This run uses the IHP SG13G2 PDK with a modified .lib file. The gates' delay, capacitance and power values were changed, so the results differ from those of the original IHP SG13G2. The other PDK files (.lef, .gds, wire RC) are unchanged.

[src/rtl/inst_encoder.sv]
// Packs field-level instruction descriptions into MIPS words and writes them to instruction RAM.
// Optional macro ENC_BRANCH_REL_EN enables kind 5 (PC-relative branch from absolute target).
module inst_encoder #(
    parameter logic [31:0] RESET_ADDR = 32'h0000_0000,
    parameter int unsigned CNT_W      = 16
) (
    input  logic             clk,
    input  logic             reset,
    input  logic             load_en,
    input  logic [31:0]      load_addr,
    input  logic             in_valid,
    output logic             in_ready,
    input  logic [2:0]       in_kind,
    input  logic [5:0]       in_op,
    input  logic [4:0]       in_rs,
    input  logic [4:0]       in_rt,
    input  logic [4:0]       in_rd,
    input  logic [4:0]       in_shamt,
    input  logic [5:0]       in_funct,
    input  logic [31:0]      in_imm,
    output logic             mem_we,
    output logic [31:0]      mem_addr,
    output logic [31:0]      mem_wdata,
    output logic [CNT_W-1:0] word_cnt,
    output logic             err
);

    localparam logic [5:0] OP_ADDIU = 6'h09;
    localparam logic [5:0] OP_LUI   = 6'h0F;
    localparam logic [5:0] OP_ORI   = 6'h0D;

    typedef enum logic {S_IDLE, S_LI2} state_t;

    state_t      state_q, state_d;
    logic [31:0] ptr;
    logic [31:0] ptr4;
    logic [15:0] li_lo;
    logic [4:0]  li_rt;
    logic [31:0] enc_word;
    logic        enc_err;
    logic        enc_two;
    logic        imm_s16;
    logic        accept;
    logic        unused_ok;

    assign unused_ok = ^load_addr[1:0];
    assign in_ready  = (state_q == S_IDLE) && !load_en;
    assign accept    = in_valid && in_ready;
    assign ptr4      = ptr + 32'd4;
    assign imm_s16   = (&in_imm[31:15]) || !(|in_imm[31:15]);

`ifdef ENC_BRANCH_REL_EN
    logic [31:0] br_diff;
    logic [31:0] br_off;
    logic        br_fits;
    assign br_diff = in_imm - ptr4;
    assign br_off  = 32'($signed(br_diff) >>> 2);
    assign br_fits = (&br_off[31:15]) || !(|br_off[31:15]);
`endif

    // Field packing and range checks for the description presented this cycle
    always_comb begin
        enc_word = '0;
        enc_err  = 1'b0;
        enc_two  = 1'b0;
        case (in_kind)
            3'd0: enc_word = {6'b0, in_rs, in_rt, in_rd, in_shamt, in_funct};
            3'd1: begin
                enc_word = {in_op, in_rs, in_rt, in_imm[15:0]};
                enc_err  = !imm_s16;
            end
            3'd2: begin
                enc_word = {in_op, in_rs, in_rt, in_imm[15:0]};
                enc_err  = |in_imm[31:16];
            end
            3'd3: begin
                enc_word = {in_op, in_imm[27:2]};
                enc_err  = (|in_imm[1:0]) || (in_imm[31:28] != ptr4[31:28]);
            end
            3'd4: begin
                if (imm_s16) begin
                    enc_word = {OP_ADDIU, 5'd0, in_rt, in_imm[15:0]};
                end else begin
                    enc_word = {OP_LUI, 5'd0, in_rt, in_imm[31:16]};
                    enc_two  = |in_imm[15:0];
                end
            end
`ifdef ENC_BRANCH_REL_EN
            3'd5: begin
                enc_word = {in_op, in_rs, in_rt, br_off[15:0]};
                enc_err  = (|in_imm[1:0]) || !br_fits;
            end
`endif
            default: enc_err = 1'b1;
        endcase
    end

    always_ff @(posedge clk or posedge reset) begin
        if (reset) state_q <= S_IDLE;
        else       state_q <= state_d;
    end

    always_comb begin
        state_d = state_q;
        case (state_q)
            S_IDLE:  if (accept && !enc_err && enc_two) state_d = S_LI2;
            S_LI2:   state_d = S_IDLE;
            default: state_d = S_IDLE;
        endcase
    end

    // Write port, pointer, counter and sticky error
    always_ff @(posedge clk or posedge reset) begin
        if (reset) begin
            ptr       <= RESET_ADDR;
            mem_we    <= 1'b0;
            mem_addr  <= '0;
            mem_wdata <= '0;
            word_cnt  <= '0;
            err       <= 1'b0;
            li_lo     <= '0;
            li_rt     <= '0;
        end else begin
            mem_we <= 1'b0;
            if (state_q == S_LI2) begin
                mem_we    <= 1'b1;
                mem_addr  <= ptr;
                mem_wdata <= {OP_ORI, li_rt, li_rt, li_lo};
                ptr       <= ptr4;
                word_cnt  <= word_cnt + CNT_W'(1);
            end else if (load_en) begin
                ptr <= {load_addr[31:2], 2'b00};
                err <= 1'b0;
            end else if (in_valid) begin
                if (enc_err) begin
                    err <= 1'b1;
                end else begin
                    mem_we    <= 1'b1;
                    mem_addr  <= ptr;
                    mem_wdata <= enc_word;
                    ptr       <= ptr4;
                    word_cnt  <= word_cnt + CNT_W'(1);
                    li_lo     <= in_imm[15:0];
                    li_rt     <= in_rt;
                end
            end
        end
    end

endmodule

[config.mk]
export PLATFORM = ihp-sg13g2
export DESIGN_NAME = inst_encoder
export DESIGN_NICKNAME = d
export VERILOG_FILES = /design/src/rtl/inst_encoder.sv
export SDC_FILE = /design/constraint.sdc
export NUM_CORES = 1
export LEC_CHECK = 0
export ABC_AREA = 1
export BUFFER_PORTS_ARGS = -buffer_cell sg13g2_buf_2
export CAP_MARGIN = 20
export CORE_ASPECT_RATIO = 1.2
export CORE_MARGIN = 35
export CORE_UTILIZATION = 50
export CTS_BUF_LIST = sg13g2_buf_2
export DETAILED_ROUTE_END_ITERATION = 10
export LIB_FILES = /design/modified/sg13g2_stdcell_typ_1p20V_25C.lib
export PLACE_DENSITY = 0.73
export SLEW_MARGIN = 20
export SYNTH_ARGS = -nofsm -noshare
export SYNTH_HDL_FRONTEND = slang
export SYNTH_SLANG_ARGS = --single-unit
[constraint.sdc]
create_clock -name clk -period 2.87 [get_ports clk]
set_clock_uncertainty 0.15 [all_clocks]
set_input_delay 0.861 -clock clk [delete_from_list [all_inputs] [get_ports clk]]
set_output_delay 0.861 -clock clk [all_outputs]
set_load 0.02 [all_outputs]
[ihp-sg13g2_excerpts/config.mk]
# Excerpt of ihp-sg13g2/config.mk
# The design's config.mk overrides what is set with ?=.
export DONT_USE_CELLS += \
sg13g2_lgcp_1 \
sg13g2_sighold \
sg13g2_slgcp_1 \
sg13g2_dfrbp_2
export IO_PLACER_V ?= Metal2
export IO_PLACER_H ?= Metal3
export CORE_MARGIN ?= 17.5
export PLACE_DENSITY ?= 0.65
export MIN_ROUTING_LAYER    ?= Metal2
export MAX_ROUTING_LAYER    ?= Metal5
[ihp-sg13g2_excerpts/tech.lef]
# Excerpt of ihp-sg13g2/lef/sg13g2_tech.lef
LAYER Metal2
  TYPE ROUTING ;
  DIRECTION VERTICAL ;
  PITCH 0.48 ;
  WIDTH 0.20 ;
END Metal2
LAYER Metal3
  TYPE ROUTING ;
  DIRECTION HORIZONTAL ;
  PITCH 0.42 ;
  WIDTH 0.20 ;
END Metal3
LAYER Metal4
  TYPE ROUTING ;
  DIRECTION VERTICAL ;
  PITCH 0.48 ;
  WIDTH 0.20 ;
END Metal4
LAYER Metal5
  TYPE ROUTING ;
  DIRECTION HORIZONTAL ;
  PITCH 0.42 ;
  WIDTH 0.20 ;
END Metal5
# Excerpt of ihp-sg13g2/lef/sg13g2_stdcell.lef
SITE CoreSite
  CLASS CORE ;
  SIZE 0.48 BY 3.78 ;
END CoreSite
[ihp-sg13g2_excerpts/setRC.tcl]
# Excerpt of ihp-sg13g2/setRC.tcl
# Resistance in kohm and capacitance in pF, per um of wire. Final timing uses extracted values instead.
set_layer_rc -layer Metal2 -resistance 2.53519E-03 -capacitance 1.69121E-04
set_layer_rc -layer Metal3 -resistance 1.54329E-03 -capacitance 1.82832E-04
set_layer_rc -layer Metal4 -resistance 6.31424E-04 -capacitance 1.66454E-04
set_layer_rc -layer Metal5 -resistance 6.84051E-04 -capacitance 8.57431E-05
set_wire_rc -signal -resistance 2.07259E-03 -capacitance 1.73072E-04
set_wire_rc -clock -resistance 2.48603E-03 -capacitance 1.44812E-04
[ihp-sg13g2_excerpts/modified/cells.lib]
/* Modified .lib (not the original IHP SG13G2 values) */
/* An excerpt, not the whole library; the values are the modified ones that the flow read. It holds,
   for a selection of cell families, the type with the most total area after synthesis (run 1). Some
   cells of the worst setup path after synthesis (run 1) are included. Some of that path's arcs have
   their delay table, with only the index points near the path's slews and loads. The other tables
   are samples, cut to their first index points. Other cells, attributes and tables are omitted. */
/* /design/modified/sg13g2_stdcell_typ_1p20V_25C.lib (modified) */
library (sg13g2_stdcell_typ_1p20V_25C) {
  delay_model : table_lookup;
  capacitive_load_unit (1,pf);
  leakage_power_unit : "1pW";
  time_unit : "1ns";
  voltage_unit : "1V";
  nom_voltage : 1.2;
  power_lut_template (POWER_7x7ds1) {
    variable_1 : input_transition_time;
    variable_2 : total_output_net_capacitance;
  }
  lu_table_template (TIMING_DELAY_7x7ds1) {
    variable_1 : input_net_transition;
    variable_2 : total_output_net_capacitance;
  }
  power_lut_template (passive_POWER_7x1ds1) {
    variable_1 : input_transition_time;
  }
  cell (sg13g2_a21o_1) {
    area : 12.7008;
    cell_leakage_power : 327.673;
    pin (X) {
      direction : "output";
      function : "((A1*A2)+B1)";
      timing () {
        related_pin : "A1";
        timing_sense : positive_unate;
        timing_type : combinational;
        cell_rise (TIMING_DELAY_7x7ds1) {
          index_1 ("0.0186, 0.0966");
          index_2 ("0.001, 0.0234, 0.039");
          values ( \
            "0.0743072, 0.139343, 0.179835", \
            "0.107312, 0.172462, 0.212935" \
          );
        }
      }
    }
    pin (A1) {
      direction : "input";
      capacitance : 0.00394049;
      rise_capacitance : 0.00392947;
      fall_capacitance : 0.00395153;
    }
    pin (A2) {
      direction : "input";
      capacitance : 0.00407064;
      rise_capacitance : 0.00413452;
      fall_capacitance : 0.00400676;
    }
    pin (B1) {
      direction : "input";
      capacitance : 0.00381586;
      rise_capacitance : 0.00390914;
      fall_capacitance : 0.0037226;
    }
  }
  cell (sg13g2_and2_1) {
    area : 9.072;
    cell_leakage_power : 301.366;
    pin (X) {
      direction : "output";
      function : "(A*B)";
      timing () {
        related_pin : "A";
        timing_sense : positive_unate;
        timing_type : combinational;
        cell_rise (TIMING_DELAY_7x7ds1) {
          index_1 ("0.0186, 0.0966");
          index_2 ("0.001, 0.0234, 0.039");
          values ( \
            "0.0391155, 0.0796984, 0.105483", \
            "0.0581074, 0.0992645, 0.125004" \
          );
        }
      }
    }
    pin (A) {
      direction : "input";
      capacitance : 0.00330533;
      rise_capacitance : 0.00330768;
      fall_capacitance : 0.00330296;
    }
    pin (B) {
      direction : "input";
      capacitance : 0.00329696;
      rise_capacitance : 0.00336635;
      fall_capacitance : 0.00322756;
    }
  }
  cell (sg13g2_buf_1) {
    area : 7.2576;
    cell_leakage_power : 246.007;
    pin (X) {
      direction : "output";
      function : "A";
      timing () {
        related_pin : "A";
        timing_sense : positive_unate;
        timing_type : combinational;
        cell_rise (TIMING_DELAY_7x7ds1) {
          index_1 ("0.0186, 0.0966, 0.174");
          index_2 ("0.0234, 0.039, 0.0648, 0.108");
          values ( \
            "0.0726485, 0.100101, 0.145416, 0.22111", \
            "0.0940136, 0.121511, 0.166755, 0.242565", \
            "0.107591, 0.135036, 0.180356, 0.256065" \
          );
        }
      }
    }
    pin (A) {
      direction : "input";
      capacitance : 0.00314611;
      rise_capacitance : 0.00318689;
      fall_capacitance : 0.00310533;
    }
  }
  cell (sg13g2_dfrbpq_1) {
    area : 48.9888;
    cell_leakage_power : 714.722;
    pin (Q) {
      direction : "output";
      function : "IQ";
      timing () {
        related_pin : "CLK";
        timing_sense : non_unate;
        timing_type : rising_edge;
        cell_rise (TIMING_DELAY_7x7ds1) {
          index_1 ("0.0186, 0.0966");
          index_2 ("0.001, 0.0234, 0.039");
          values ( \
            "0.110982, 0.157305, 0.188059", \
            "0.137657, 0.184388, 0.215225" \
          );
        }
      }
    }
    pin (CLK) {
      direction : "input";
      capacitance : 0.00290816;
      rise_capacitance : 0.00311782;
      fall_capacitance : 0.00266357;
      internal_power () {
        rise_power (passive_POWER_7x1ds1) {
          index_1 ("0.0186, 0.0966");
          values ( \
            "0.0133666, 0.0128992" \
          );
        }
      }
    }
    pin (D) {
      direction : "input";
      capacitance : 0.0014906;
      rise_capacitance : 0.00148001;
      fall_capacitance : 0.00150121;
    }
    pin (RESET_B) {
      direction : "input";
      capacitance : 0.00534099;
      rise_capacitance : 0.00535142;
      fall_capacitance : 0.0053323;
    }
    ff (IQ,IQN) {
      clear : "RESET_B'";
      clocked_on : "CLK";
      next_state : "D";
    }
  }
  cell (sg13g2_inv_1) {
    area : 5.4432;
    cell_leakage_power : 129.787;
    pin (Y) {
      direction : "output";
      function : "!(A)";
      timing () {
        related_pin : "A";
        timing_sense : negative_unate;
        timing_type : combinational;
        cell_rise (TIMING_DELAY_7x7ds1) {
          index_1 ("0.0186, 0.0966, 0.174");
          index_2 ("0.001, 0.0234");
          values ( \
            "0.0143953, 0.0594278", \
            "0.0278834, 0.0891653", \
            "0.0346215, 0.112721" \
          );
        }
      }
    }
    pin (A) {
      direction : "input";
      capacitance : 0.00364166;
      rise_capacitance : 0.00370738;
      fall_capacitance : 0.00357595;
    }
  }
  cell (sg13g2_mux2_1) {
    area : 18.144;
    cell_leakage_power : 544.409;
    pin (X) {
      direction : "output";
      function : "(!S*A0)+(S*A1)";
      timing () {
        related_pin : "A0";
        timing_sense : positive_unate;
        timing_type : combinational;
        cell_rise (TIMING_DELAY_7x7ds1) {
          index_1 ("0.0186, 0.0966, 0.174");
          index_2 ("0.001, 0.0234");
          values ( \
            "0.0637652, 0.120764", \
            "0.0924288, 0.149696", \
            "0.111934, 0.169922" \
          );
        }
      }
    }
    pin (A0) {
      direction : "input";
      capacitance : 0.00311422;
      rise_capacitance : 0.00316177;
      fall_capacitance : 0.00306665;
    }
    pin (A1) {
      direction : "input";
      capacitance : 0.00323076;
      rise_capacitance : 0.00327813;
      fall_capacitance : 0.0031834;
    }
    pin (S) {
      direction : "input";
      capacitance : 0.00565635;
      rise_capacitance : 0.00570818;
      fall_capacitance : 0.00560451;
    }
  }
  cell (sg13g2_nand2_1) {
    area : 7.2576;
    cell_leakage_power : 120.243;
    pin (Y) {
      direction : "output";
      function : "!(A*B)";
      timing () {
        related_pin : "A";
        timing_sense : negative_unate;
        timing_type : combinational;
        cell_rise (TIMING_DELAY_7x7ds1) {
          index_1 ("0.0186, 0.0966, 0.174");
          index_2 ("0.001, 0.0234");
          values ( \
            "0.0159026, 0.0608022", \
            "0.0305939, 0.0906591", \
            "0.0379255, 0.114316" \
          );
        }
      }
      internal_power () {
        related_pin : "B";
        rise_power (POWER_7x7ds1) {
          index_1 ("0.0186, 0.0966");
          index_2 ("0.001, 0.0234, 0.039");
          values ( \
            "0.00222505, 0.00239335, 0.00236519", \
            "0.00205104, 0.00223807, 0.002244" \
          );
        }
      }
    }
    pin (A) {
      direction : "input";
      capacitance : 0.00300137;
      rise_capacitance : 0.00304475;
      fall_capacitance : 0.00295799;
    }
    pin (B) {
      direction : "input";
      capacitance : 0.00309724;
      rise_capacitance : 0.00321987;
      fall_capacitance : 0.00297461;
    }
  }
  cell (sg13g2_nor2_1) {
    area : 7.2576;
    cell_leakage_power : 144.287;
    pin (Y) {
      direction : "output";
      function : "!(A+B)";
      timing () {
        related_pin : "B";
        timing_sense : negative_unate;
        timing_type : combinational;
        cell_rise (TIMING_DELAY_7x7ds1) {
          index_1 ("0.0186, 0.0966");
          index_2 ("0.001, 0.0234");
          values ( \
            "0.0357981, 0.169563", \
            "0.0589015, 0.20522" \
          );
        }
      }
    }
    pin (A) {
      direction : "input";
      capacitance : 0.00304068;
      rise_capacitance : 0.00301218;
      fall_capacitance : 0.00306918;
    }
    pin (B) {
      direction : "input";
      capacitance : 0.00291906;
      rise_capacitance : 0.00299277;
      fall_capacitance : 0.00284534;
    }
  }
  cell (sg13g2_o21ai_1) {
    area : 9.072;
    cell_leakage_power : 287.473;
    pin (Y) {
      direction : "output";
      function : "!((A1+A2)*B1)";
      timing () {
        related_pin : "A1";
        timing_sense : negative_unate;
        timing_type : combinational;
        cell_rise (TIMING_DELAY_7x7ds1) {
          index_1 ("0.0186, 0.0966");
          index_2 ("0.001, 0.0234");
          values ( \
            "0.0655047, 0.219154", \
            "0.0934413, 0.250911" \
          );
        }
      }
      internal_power () {
        related_pin : "B1";
        rise_power (POWER_7x7ds1) {
          index_1 ("0.0186, 0.0966");
          index_2 ("0.001, 0.0234, 0.039");
          values ( \
            "0.00115651, 0.00150723, 0.00150202", \
            "0.00105178, 0.00134604, 0.00137266" \
          );
        }
      }
    }
    pin (A1) {
      direction : "input";
      capacitance : 0.00364127;
      rise_capacitance : 0.00374131;
      fall_capacitance : 0.00354123;
    }
    pin (A2) {
      direction : "input";
      capacitance : 0.00360785;
      rise_capacitance : 0.00380974;
      fall_capacitance : 0.00340595;
    }
    pin (B1) {
      direction : "input";
      capacitance : 0.0034664;
      rise_capacitance : 0.00356359;
      fall_capacitance : 0.00336921;
    }
  }
  cell (sg13g2_tielo) {
    area : 7.2576;
    cell_leakage_power : 67.1037;
    pin (L_LO) {
      direction : "output";
      function : "0";
    }
  }
  cell (sg13g2_xnor2_1) {
    area : 14.5152;
    cell_leakage_power : 313.575;
    pin (Y) {
      direction : "output";
      function : "!(A^B)";
      timing () {
        related_pin : "A";
        timing_sense : non_unate;
        timing_type : combinational;
        cell_rise (TIMING_DELAY_7x7ds1) {
          index_1 ("0.0186, 0.0966, 0.174");
          index_2 ("0.001, 0.0234");
          values ( \
            "0.0533082, 0.182687", \
            "0.080299, 0.214211", \
            "0.0970663, 0.24144" \
          );
        }
      }
    }
    pin (A) {
      direction : "input";
      capacitance : 0.00635262;
      rise_capacitance : 0.00639013;
      fall_capacitance : 0.00631512;
    }
    pin (B) {
      direction : "input";
      capacitance : 0.00574979;
      rise_capacitance : 0.00577386;
      fall_capacitance : 0.00572572;
    }
  }
}
The following results are with the modified .lib, not the original.
# Cells and area after synthesis (run 1), for the excerpt's cell types
[synth_cells_by_type]
columns = ["cell_type", "count", "total_area_um2"]
rows = [
  ["dfrbpq_1", 132, 6466.5],
  ["nand2_1", 315, 2286.1],
  ["o21ai_1", 113, 1025.1],
  ["inv_1", 126, 685.8],
  ["buf_1", 49, 355.6],
  ["xnor2_1", 13, 188.7],
  ["nor2_1", 10, 72.6],
  ["a21o_1", 3, 38.1],
  ["mux2_1", 2, 36.3],
  ["and2_1", 3, 27.2],
  ["tielo", 1, 7.3],
  ["types not in the excerpt (16)", 326, 3211.5],
  ["total", 1093, 14400.9],
]

# Slew, load and delay along the worst setup path after synthesis (run 1)
# No wires, ideal clock.
[synth_path_start]
path_kind = "input port to output port"
port_arrival_ns = 0.8610
[synth_arcs]
columns = ["cell_type", "arc", "edges", "input_transition_ns", "load_cap_pF", "cell_delay_ns", "out_arrival_ns"]
rows = [
  ["nor2_1", "B to Y", "fall to rise", 0.0000, 0.0032, 0.0431, 0.9041],
  ["buf_1", "A to X", "rise to rise", 0.0489, 0.0255, 0.0846, 0.9886],
  ["buf_1", "A to X", "rise to rise", 0.0706, 0.0490, 0.1320, 1.1206],
]
[synth_capture]
t_arrival_ns = 1.1206
required_time_ns = 1.8590
path_slack_ns = 0.7384

The following results are with the modified .lib, not the original.
==> results of run 1 <==
==> path summary, 6_finish.rpt <==
check	from	to
setup reg to reg	ptr[2]$_DFFE_PP0P_	mem_wdata[0]$_DFFE_PP0P_
setup / recovery	ptr[2]$_DFFE_PP0P_	mem_wdata[0]$_DFFE_PP0P_
max in group asynchronous	reset	ptr[5]$_DFFE_PP0P_
hold / removal	li_rt[1]$_DFFE_PP0P_	li_rt[1]$_DFFE_PP0P_
min in group asynchronous	reset	mem_wdata[29]$_DFFE_PP0P_
hold reg to reg	li_rt[1]$_DFFE_PP0P_	li_rt[1]$_DFFE_PP0P_
==> power groups by stage <==
| stage | sequential [uW] | clock, uW | combinational (uW) |
|---|---|---|---|
| floorplan | 3860 | 0 | 433 |
| global placement | 3760 | 0 | 904 |
| detailed placement | 3770 | 0 | 919 |
| CTS | 3740 | 828 | 923 |
| global route | 3760 | 918 | 1010 |
| finish | 3740 | 824 | 907 |
==> cells by family after synthesis <==
family,share of synthesized area [%]
simple gates,35.55
xor+xnor,2.217
flops,44.90
buf+inv,9.638
mux,0.2520
other cells,0.05040
compound gates,7.383
==> per-stage QoR <==
stage	setup WS (ns)	cell area (sq um)	setup TNS [ns]	cells	hold slack, ns
floorplan	0.1285	14410	0	1094	0.03310
global placement	0.2311	16300	0	1321	0.03913
detailed placement	0.08827	16310	0	1322	0.04278
CTS	0.07964	16790	0	1375	0.05050
global route	-0.01620	16840	-0.01803	1380	0.05734
finish	0.2066	16840	0	1380	0.04795
==> state kept, by name (all words and copies together) (netlist names) <==
name       flops
li_rt          5
err            1
ptr           30
mem_we         1
li_lo         16
state_q        1
mem_addr      30
mem_wdata     32
word_cnt      16
==> area by class of cell <==
cell class	instances	share of cell area [%]
sequential	132	38.40
multi-input combinational	758	38.89
timing repair buffer	306	15.57
inverter	129	4.202
tie	2	0.08619
clock buffer	53	2.855
==> metal layers <==
metal / up-vias / share of wire [%]
Metal1: 4234 / -
Metal2: 3585 / 50
Metal3: 209 / 45
Metal4: 5 / 4.4
Metal5: - / 0.16
==> critical path: cells and delay by family (launching register included) <==
family	cells	cell delay (ns)
buffers and inverters	14	0.79
flip-flops	1	0.19
AND/OR/NAND/NOR	19	1.42
==> placed cells by master (no fill, tap or decap), drive strengths merged <==
cell type / Yosys / layout
a21o: 3 / 3
and2: 3 / 3
and3: 3 / 3
buf: 73 / 359
dfrbpq: 132 / 132
inv: 129 / 129
mux2: 2 / 2
nand2: 317 / 317
nand2b: 16 / 16
nand3: 214 / 214
nand3b: 1 / 1
nand4: 42 / 42
nor2: 11 / 11
nor2b: 4 / 4
nor3: 3 / 3
nor4: 4 / 4
o21ai: 113 / 113
tielo: 1 / 2
xnor2: 13 / 13
xor2: 9 / 9
==> what timing repair did <==
action / CTS / global route
endpoints found under the hold margin: 0 / 0
gates resized for setup: 0 / 3
setup endpoints to repair: 0 / 112
setup buffers: 0 / 5
==> key figures, run 1 <==
Pwr
  – Switching Power: 1218 uW
  – Internal power: 4253 uW
  – Max IR drop VDD: 6.016 mV
  – Static leakage: 1.010 uW
  – Combinational share of power: 16.6%
  – Overall power: 5472 uW
  – Net Sw Frac: 22.26%
  – Clk pwr share: 15.1%
  – Pwr Density: 324.9 mW/mm^2
  – Sequential power share: 68.4%

STA
  – Final Setup Violations: 0
  – Peak Freq: 375.5 MHz
  – Ratio of final minimum period to clock period: 92.80%
  – Crit path time final: 2.663 ns
  – Max Slew Vio Count: 0
  – Tightest Pin Transition: 0.3792 ns
  – Max-fanout violation count: 1
  – Final Hold Viols: 0
  – Slew HR: 84.88%

Die
  – Die height: 255.9 um
  – Cell Rows: 48
  – # Taps: 0
  – Initial core utilization: 51.35%
  – Die area: 0.05756 sq mm
  – Core Region: 0.02804 sq mm
  – Die X: 224.9 um
  – IO Pins: 186

Detailed routing
  – Wl on Metal2: 18740 um
  – DR WL/cell: 27.11 um
  – Vias: 8033
  – Metal3 wire len: 16980 um
  – DR WL Metal4: 1633 um
  – TritonRoute pass-1 iters: 5
  – DR iter-0 viols: 422
  – Final WL: 37420 um
  – Final antenna-violating net count: 0
  – DR DRC count: 0
  – Via density: 5.821

Finish
  – Fill cells: 1653
  – Register Area: 0.006467 sq mm
  – Nets: 1481
  – Antenna fix cells: 0
  – Ratio of cells with drive above 1 in the final layout: 19.13%
  – Area growth syn-to-layout: 16.95%
  – Multi-input logic area: 0.006550 sq mm
  – Fin util: 60.05%

Synthesis
  – Flops & latches, synth: 132
  – Most frequent cell after synthesis: nand2_1
  – Post-synth top flop: dfrbpq_1
  – Largest cells by area after synthesis: dfrbpq_1, nand2_1, nand3_1
  – Yosys top cell area share: 44.90%
  – Post-synthesis cell type count: 27
  – Netlist Area Pre-Place: 0.01440 sq mm
  – YS warnings: 1
  – Post-synth top cells: nand2_1, nand3_1, dfrbpq_1
  – Post-synthesis area per instance: 13.18 sq um
  – Post-Syn Instances: 1093
  – Largest area contributor in the netlist: dfrbpq_1
  – Post-synthesis sequential area ratio: 44.90%

GRT
  – Largest net degree at the start of global routing: 17
  – GRT Residual Overflow: 0
  – GR Util Metal3: 13.73%
  – Initial antenna violation count: 0
  – Vias in the first global route: 7986
  – Most used routing layer in global routing: Metal2
  – Metal4 usage: 0.2017%
  – Metal2 usage: 20.50%
  – Global-route wire length before repair: 55590 um
  – Total Routing Usage GR: 8.437%

Setup path
  – Critical path arrival: 2.71 ns
  – Worst stage delay on the critical path: 0.19 ns
  – Critical Path End Type: flop
  – Max FO, Critical Path: 8
  – WP data required: 2.91 ns
  – Critical path class: flop to flop
  – Startpoint Class: flop
  – Most used cell, CP: nand4_1
  – CP max-delay cell: dfrbpq_1
  – Reg2reg setup slack: 0.21 ns
  – Reg2Reg Depth: 33

Place
  – Placer congestion estimate: 0.5638
  – PortBufs: 181
  – Half-perimeter wire length after placement: 30750 um

Worst hold path
  – Min-delay worst type: flop to flop
  – Worst Hold Depth: 2

CTS
  – TritonCTS Buffers: 49
  – Clock latency on the worst-skew pair: 0.28 ns
  – Clock transition at path regs: 0.03 ns
  – CTS hold repair buffers: 0
  – Bufs on Longest Clock Path: 3
  – Clk sink count: 132
  – CTS tree: done
  – H-tree lvl count: 5
  – CTS Root Cell: buf_2

Run status
  – Failing checks: max-fanout violations
  – Status: finished, violations left

Flow run
  – Max-cap violations: 0
Power figures use the tool's default switching activity.
==> run 2, diff against run 1 <==
--- a/config.mk
+++ b/config.mk
@@ -14,7 +14,7 @@
 export CTS_BUF_LIST = sg13g2_buf_2
 export DETAILED_ROUTE_END_ITERATION = 10
 export LIB_FILES = /design/modified/sg13g2_stdcell_typ_1p20V_25C.lib
-export PLACE_DENSITY = 0.73
+export PLACE_DENSITY = 0.75
 export SLEW_MARGIN = 20
 export SYNTH_ARGS = -nofsm -noshare
 export SYNTH_HDL_FRONTEND = slang
The following results are with the modified .lib, not the original.
==> key figures, run 2 (synthesis results as in run 1) <==
CTS
  – Bufs on Longest Clock Path: 3
  – TritonCTS Buffers: 49
  – H-tree lvl count: 5
  – Clk sink count: 132
  – CTS tree: done
  – CTS hold repair buffers: 0
  – CTS Root Cell: buf_2
  – Clock latency on the worst-skew pair: 0.29 ns
  – Clock transition at path regs: 0.03 ns

Setup path
  – RR Endpoint: ptr[22]$_DFFE_PP0P_
  – Critical Path End Type: flop
  – Max FO, Critical Path: 8
  – Reg2Reg Depth: 31
  – Reg2reg setup slack: 0.27 ns
  – Startpoint of the worst register-to-register path: ptr[2]$_DFFE_PP0P_
  – Worst stage delay on the critical path: 0.19 ns
  – WP data required: 2.91 ns
  – CP max-delay cell: dfrbpq_1
  – Critical path arrival: 2.64 ns
  – Critical path class: flop to flop
  – Startpoint Class: flop

Pwr
  – Internal power: 4251 uW
  – Pwr Density: 325.8 mW/mm^2
  – Clk pwr share: 15.2%
  – Net Sw Frac: 22.36%
  – Sequential power share: 68.2%
  – Switching Power: 1224 uW
  – Static leakage: 1.001 uW
  – Max IR drop VDD: 7.078 mV
  – Combinational share of power: 16.6%

GRT
  – Initial antenna violation count: 0
  – Global-route wire length before repair: 55890 um
  – Largest net degree at the start of global routing: 17
  – Total Routing Usage GR: 8.477%
  – Vias in the first global route: 8057
  – GRT Residual Overflow: 0

Finish
  – Fin util: 59.93%
  – Leading cell type in the layout, fill and taps excluded: nand2_1
  – Most frequent cells in the layout: nand2_1, buf_2, nand3_1
  – Nets: 1483
  – Fill cells: 1668
  – Regs by FF count: mem_wdata (32), mem_addr (30), ptr (30)
  – Reg with most FFs: mem_wdata
  – Ratio of cells with drive above 1 in the final layout: 18.16%
  – Antenna fix cells: 0
  – Area growth syn-to-layout: 16.71%
  – Register Area: 0.006467 sq mm
  – Multi-input logic area: 0.006543 sq mm
  – Largest register FFs: 32

Detailed routing
  – Final antenna-violating net count: 0
  – Vias: 8010
  – DR iter-0 viols: 428
  – DR DRC count: 0
  – Final WL: 37360 um
  – TritonRoute pass-1 iters: 5
  – Via density: 5.796
  – DR WL/cell: 27.03 um

Die
  – Cell Rows: 48
  – Core Region: 0.02804 sq mm
  – # Taps: 0
  – Initial core utilization: 51.35%
  – IO Pins: 186
  – Die X: 224.9 um
  – Die area: 0.05756 sq mm
  – Die height: 255.9 um

Place
  – PortBufs: 181
  – Placer congestion estimate: 0.5590
  – Half-perimeter wire length after placement: 30590 um

STA
  – Peak Freq: 384.5 MHz
  – Setup TNS: 0 ns
  – Max Slew Vio Count: 0
  – Hold slack final: 0.04780 ns
  – Slew HR: 84.83%
  – Crit path time final: 2.601 ns
  – Ratio of final minimum period to clock period: 90.62%
  – RSZ-0062 raised after global routing: no
  – Max-fanout violation count: 1
  – Final Hold Viols: 0
  – Tightest Pin Transition: 0.3804 ns
  – Final Setup Violations: 0

Worst hold path
  – Worst Hold Depth: 2
  – Hold path startpoint: li_rt[4]$_DFFE_PP0P_
  – Min-delay worst type: flop to flop
  – Min-Delay Endpoint: li_rt[4]$_DFFE_PP0P_

Run status
  – Failing checks: max-fanout violations
  – Status: finished, violations left

Flow run
  – Max-cap violations: 0
==> run 2: timing repair <==
item | CTS | global route
endpoints found under the setup margin | 0 | 110
resized for setup | 0 | 2
setup buffers | 0 | 6
==> run 2: worst max path at each step <==
stage	from	end	slack [ns]	depth (start not counted)
2_1_floorplan	reset	err$_DFFE_PP0P_	0.13	1
3_3_place_gp	ptr[2]$_DFFE_PP0P_	word_cnt[14]$_DFFE_PP0P_	0.28	28
3_5_place_dp	ptr[2]$_DFFE_PP0P_	word_cnt[14]$_DFFE_PP0P_	0.21	28
4_1_cts	ptr[2]$_DFFE_PP0P_	word_cnt[14]$_DFFE_PP0P_	0.21	28
5_1_grt	ptr[2]$_DFFE_PP0P_	word_cnt[12]$_DFFE_PP0P_	0.006	32
6_report	ptr[2]$_DFFE_PP0P_	ptr[22]$_DFFE_PP0P_	0.27	31
==> run 2: area by class of cell <==
class	count	area share, %
sequential	132	38.48
inverter	129	4.210
tie	2	0.08637
timing repair buffer	308	15.44
multi-input combinational	758	38.93
clock buffer	53	2.861
==> run 2: metrics by stage <==
| step | area [sq um] | std cells | total power, uW | setup WS, ns |
|---|---|---|---|---|
| after floorplan | 14410 | 1094 | 4293 | 0.1285 |
| after global placement | 16270 | 1323 | 4658 | 0.2802 |
| after detailed placement | 16270 | 1323 | 4681 | 0.2112 |
| after CTS | 16750 | 1376 | 5492 | 0.2110 |
| after global routing | 16810 | 1382 | 5708 | 0.006314 |
| final | 16810 | 1382 | 5476 | 0.2693 |
==> run 2: metal layers <==
metal / vias to the layer above / routed length (um) / GRT usage [%]
Metal1: 4244 / - / -
Metal2: 3562 / 19250 / 20.74
Metal3: 198 / 16860 / 13.81
Metal4: 6 / 1191 / 0.02241
Metal5: - / 60 / 0
==> run 2: worst max-delay path, delay by kind of cell (launching register included) <==
kind                   cells  cell delay, ns
and+or+nand+nor           19            1.46
buffers and inverters     12            0.71
DFF                        1            0.19
==> run 2: power groups by stage <==
stage	clock, uW	combinational [uW]	sequential (uW)
2_1_floorplan	0	433	3860
3_3_place_gp	0	902	3760
3_5_place_dp	0	917	3760
4_1_cts	834	920	3740
5_1_grt	935	1010	3760
6_report	832	907	3740
==> run 3, diff against run 2 <==
--- a/config.mk
+++ b/config.mk
@@ -5,7 +5,6 @@
 export SDC_FILE = /design/constraint.sdc
 export NUM_CORES = 1
 export LEC_CHECK = 0
-export ABC_AREA = 1
 export BUFFER_PORTS_ARGS = -buffer_cell sg13g2_buf_2
 export CAP_MARGIN = 20
 export CORE_ASPECT_RATIO = 1.2
@@ -14,7 +13,7 @@
 export CTS_BUF_LIST = sg13g2_buf_2
 export DETAILED_ROUTE_END_ITERATION = 10
 export LIB_FILES = /design/modified/sg13g2_stdcell_typ_1p20V_25C.lib
-export PLACE_DENSITY = 0.75
+export PLACE_DENSITY = 0.76
 export SLEW_MARGIN = 20
 export SYNTH_ARGS = -nofsm -noshare
 export SYNTH_HDL_FRONTEND = slang
The following results are with the modified .lib, not the original.
==> key figures, run 3 <==
Flow run
  – Max-cap violations: 0

STA
  – Setup TNS: 0 ns
  – Final Hold Viols: 0
  – Max Slew Vio Count: 0
  – Crit path time final: 2.298 ns
  – RSZ-0062 raised after global routing: no
  – Ratio of final minimum period to clock period: 80.07%
  – Final Setup Violations: 0
  – Peak Freq: 435.2 MHz
  – Tightest Pin Transition: 0.3752 ns
  – Max-fanout violation count: 1
  – Slew HR: 85.04%

Synthesis
  – Post-synth top cells: dfrbpq_1, mux2_1, a21oi_1
  – YS warnings: 1
  – Post-synth top flop: dfrbpq_1
  – Largest area contributor in the netlist: dfrbpq_1
  – Post-synthesis sequential area ratio: 51.39%
  – Flops & latches, synth: 132
  – Largest cells by area after synthesis: dfrbpq_1, mux2_1, a21oi_1
  – Post-synthesis area per instance: 18.06 sq um
  – Post-synthesis cell type count: 34
  – Post-Syn Instances: 697
  – Netlist Area Pre-Place: 0.01258 sq mm
  – Most frequent cell after synthesis: dfrbpq_1
  – Yosys top cell area share: 51.39%

GRT
  – Total Routing Usage GR: 7.740%
  – Largest net degree at the start of global routing: 17
  – Global-route wire length before repair: 45190 um
  – GRT Residual Overflow: 0
  – Vias in the first global route: 6128
  – Initial antenna violation count: 0

Finish
  – Leading cell type in the layout, fill and taps excluded: buf_2
  – Area growth syn-to-layout: 18.51%
  – Nets: 1077
  – Fin util: 60.69%
  – Reg with most FFs: mem_wdata
  – Regs by FF count: mem_wdata (32), mem_addr (30), ptr (30)
  – Ratio of cells with drive above 1 in the final layout: 25.20%
  – Antenna fix cells: 0
  – Non-filler instance count after layout: 976
  – Largest register FFs: 32
  – Most frequent cells in the layout: buf_2, dfrbpq_1, buf_1

Detailed routing
  – Metal3 wire len: 14030 um
  – Wl on Metal2: 15650 um
  – Vias: 6181
  – DR DRC count: 0
  – Via density: 6.333
  – DR WL Metal4: 1291 um
  – DR WL/cell: 31.73 um
  – TritonRoute pass-1 iters: 5
  – Final WL: 30970 um
  – Final antenna-violating net count: 0
  – DR iter-0 viols: 388

Pwr
  – Internal power: 4429 uW
  – Pwr Density: 386.2 mW/mm^2
  – Net Sw Frac: 23.09%
  – Clk pwr share: 14.4%
  – Overall power: 5760 uW
  – Switching Power: 1330 uW
  – Static leakage: 0.9175 uW
  – Max IR drop VDD: 3.993 mV
  – Combinational share of power: 17.7%
  – Sequential power share: 67.9%

Die
  – Die X: 214.8 um
  – # Taps: 0
  – Die area: 0.05237 sq mm
  – Cell Rows: 45
  – Die height: 243.8 um
  – IO Pins: 186
  – Core Region: 0.02458 sq mm
  – Initial core utilization: 51.21%

CTS
  – H-tree lvl count: 5
  – PostCTS Resize Cnt: 0
  – CTS hold repair buffers: 0
  – CTS Root Cell: buf_2
  – Post-CTS setup buffers: 0
  – Clock latency on the worst-skew pair: 0.27 ns
  – Bufs on Longest Clock Path: 3
  – TritonCTS Buffers: 49
  – CTS tree: done
  – Clock transition at path regs: 0.04 ns
  – Clk sink count: 132

Setup path
  – Reg2reg setup slack: 0.85 ns
  – Max FO, Critical Path: 7
  – Startpoint Class: input pin
  – Cells along the critical path: buf_2, nand4_1, nor4_1, a22oi_1, o21ai_1, nand2_1, or2_2, nor3_2, buf_1, mux2_1
  – Worst stage delay on the critical path: 0.22 ns
  – WP data required: 2.89 ns
  – Critical path arrival: 2.32 ns
  – CP max-delay cell: nor3_2
  – Critical path class: input pin to flop
  – Critical Path End Type: flop

Run status
  – Failing checks: max-fanout violations
  – Status: finished, violations left

Place
  – Placed cell count: 923
  – Placer congestion estimate: 0.5702
  – Half-perimeter wire length after placement: 25190 um
  – PortBufs: 181

Worst hold path
  – Min-delay worst type: flop to flop
==> run 3: kinds of logic (layout without fill, tap and decap cells) <==
logic type	Yosys count	in the layout	share of synthesized area, %
flip-flops	132	132	51.39
XOR/XNOR	19	19	2.192
AND/OR/NAND/NOR	189	189	13.90
buffers and inverters	90	368	5.739
other	1	2	0.05768
multiplexers	81	81	11.68
AO/OA/AOI/OAI	185	185	15.04
==> run 3: path summary, 6_finish.rpt <==
| path | startpoint | to | cells after the start |
|---|---|---|---|
| hold reg to reg | word_cnt[15]$_DFFE_PP0P_ | word_cnt[15]$_DFFE_PP0P_ | 1 |
| max in group asynchronous | reset | mem_wdata[18]$_DFFE_PP0P_ | 5 |
| setup reg to reg | ptr[11]$_DFFE_PP0P_ | li_rt[2]$_DFFE_PP0P_ | 9 |
| setup / recovery | in_imm[24] | li_rt[2]$_DFFE_PP0P_ | 10 |
| hold / removal | word_cnt[15]$_DFFE_PP0P_ | word_cnt[15]$_DFFE_PP0P_ | 1 |
| min in group asynchronous | reset | mem_wdata[12]$_DFFE_PP0P_ | 2 |
==> run 3: cell type report <==
class / instances / area (sq um)
Multi-Input combinational cell: 474 / 5389
Tie cell: 2 / 14.52
Inverter: 40 / 217.7
Timing Repair Buffer: 275 / 2346
Clock buffer: 53 / 480.8
Sequential cell: 132 / 6467
Fill cell: 1327 / 9662
==> run 3: worst max-delay path, delay by kind of cell <==
family,cells,cell delay [ns]
AOI/OAI and AO/OA,2,0.34
and+or+nand+nor,5,0.72
buffers and inverters,2,0.23
muxes,1,0.17
==> run 3: power groups by stage <==
stage | sequential (uW) | clock [uW] | combinational [uW]
after floorplan | 4060 | 0 | 432
after global placement | 3930 | 0 | 1020
after detailed placement | 3940 | 0 | 1040
after CTS | 3920 | 832 | 1040
after global routing | 3950 | 922 | 1120
final | 3910 | 828 | 1020
==> run 3: metrics by stage <==
step           worst slack (ns)  hold WS [ns]  area, sq um
2_1_floorplan            0.1285       0.06437        12590
4_1_cts                  0.6028       0.07145        14910
5_1_grt                  0.5064       0.08871        14910
3_5_place_dp             0.3290       0.06319        14430
3_3_place_gp             0.3451       0.05832        14430
6_report                 0.5720       0.06616        14910
==> run 3: metal layers <==
metal	vias to the layer above	global-route usage [%]	part of all wire, %
Metal5	-	0	0
Metal3	211	12.32	45
Metal4	0	0.1421	4.2
Metal1	3178	-	-
Metal2	2792	19.20	51
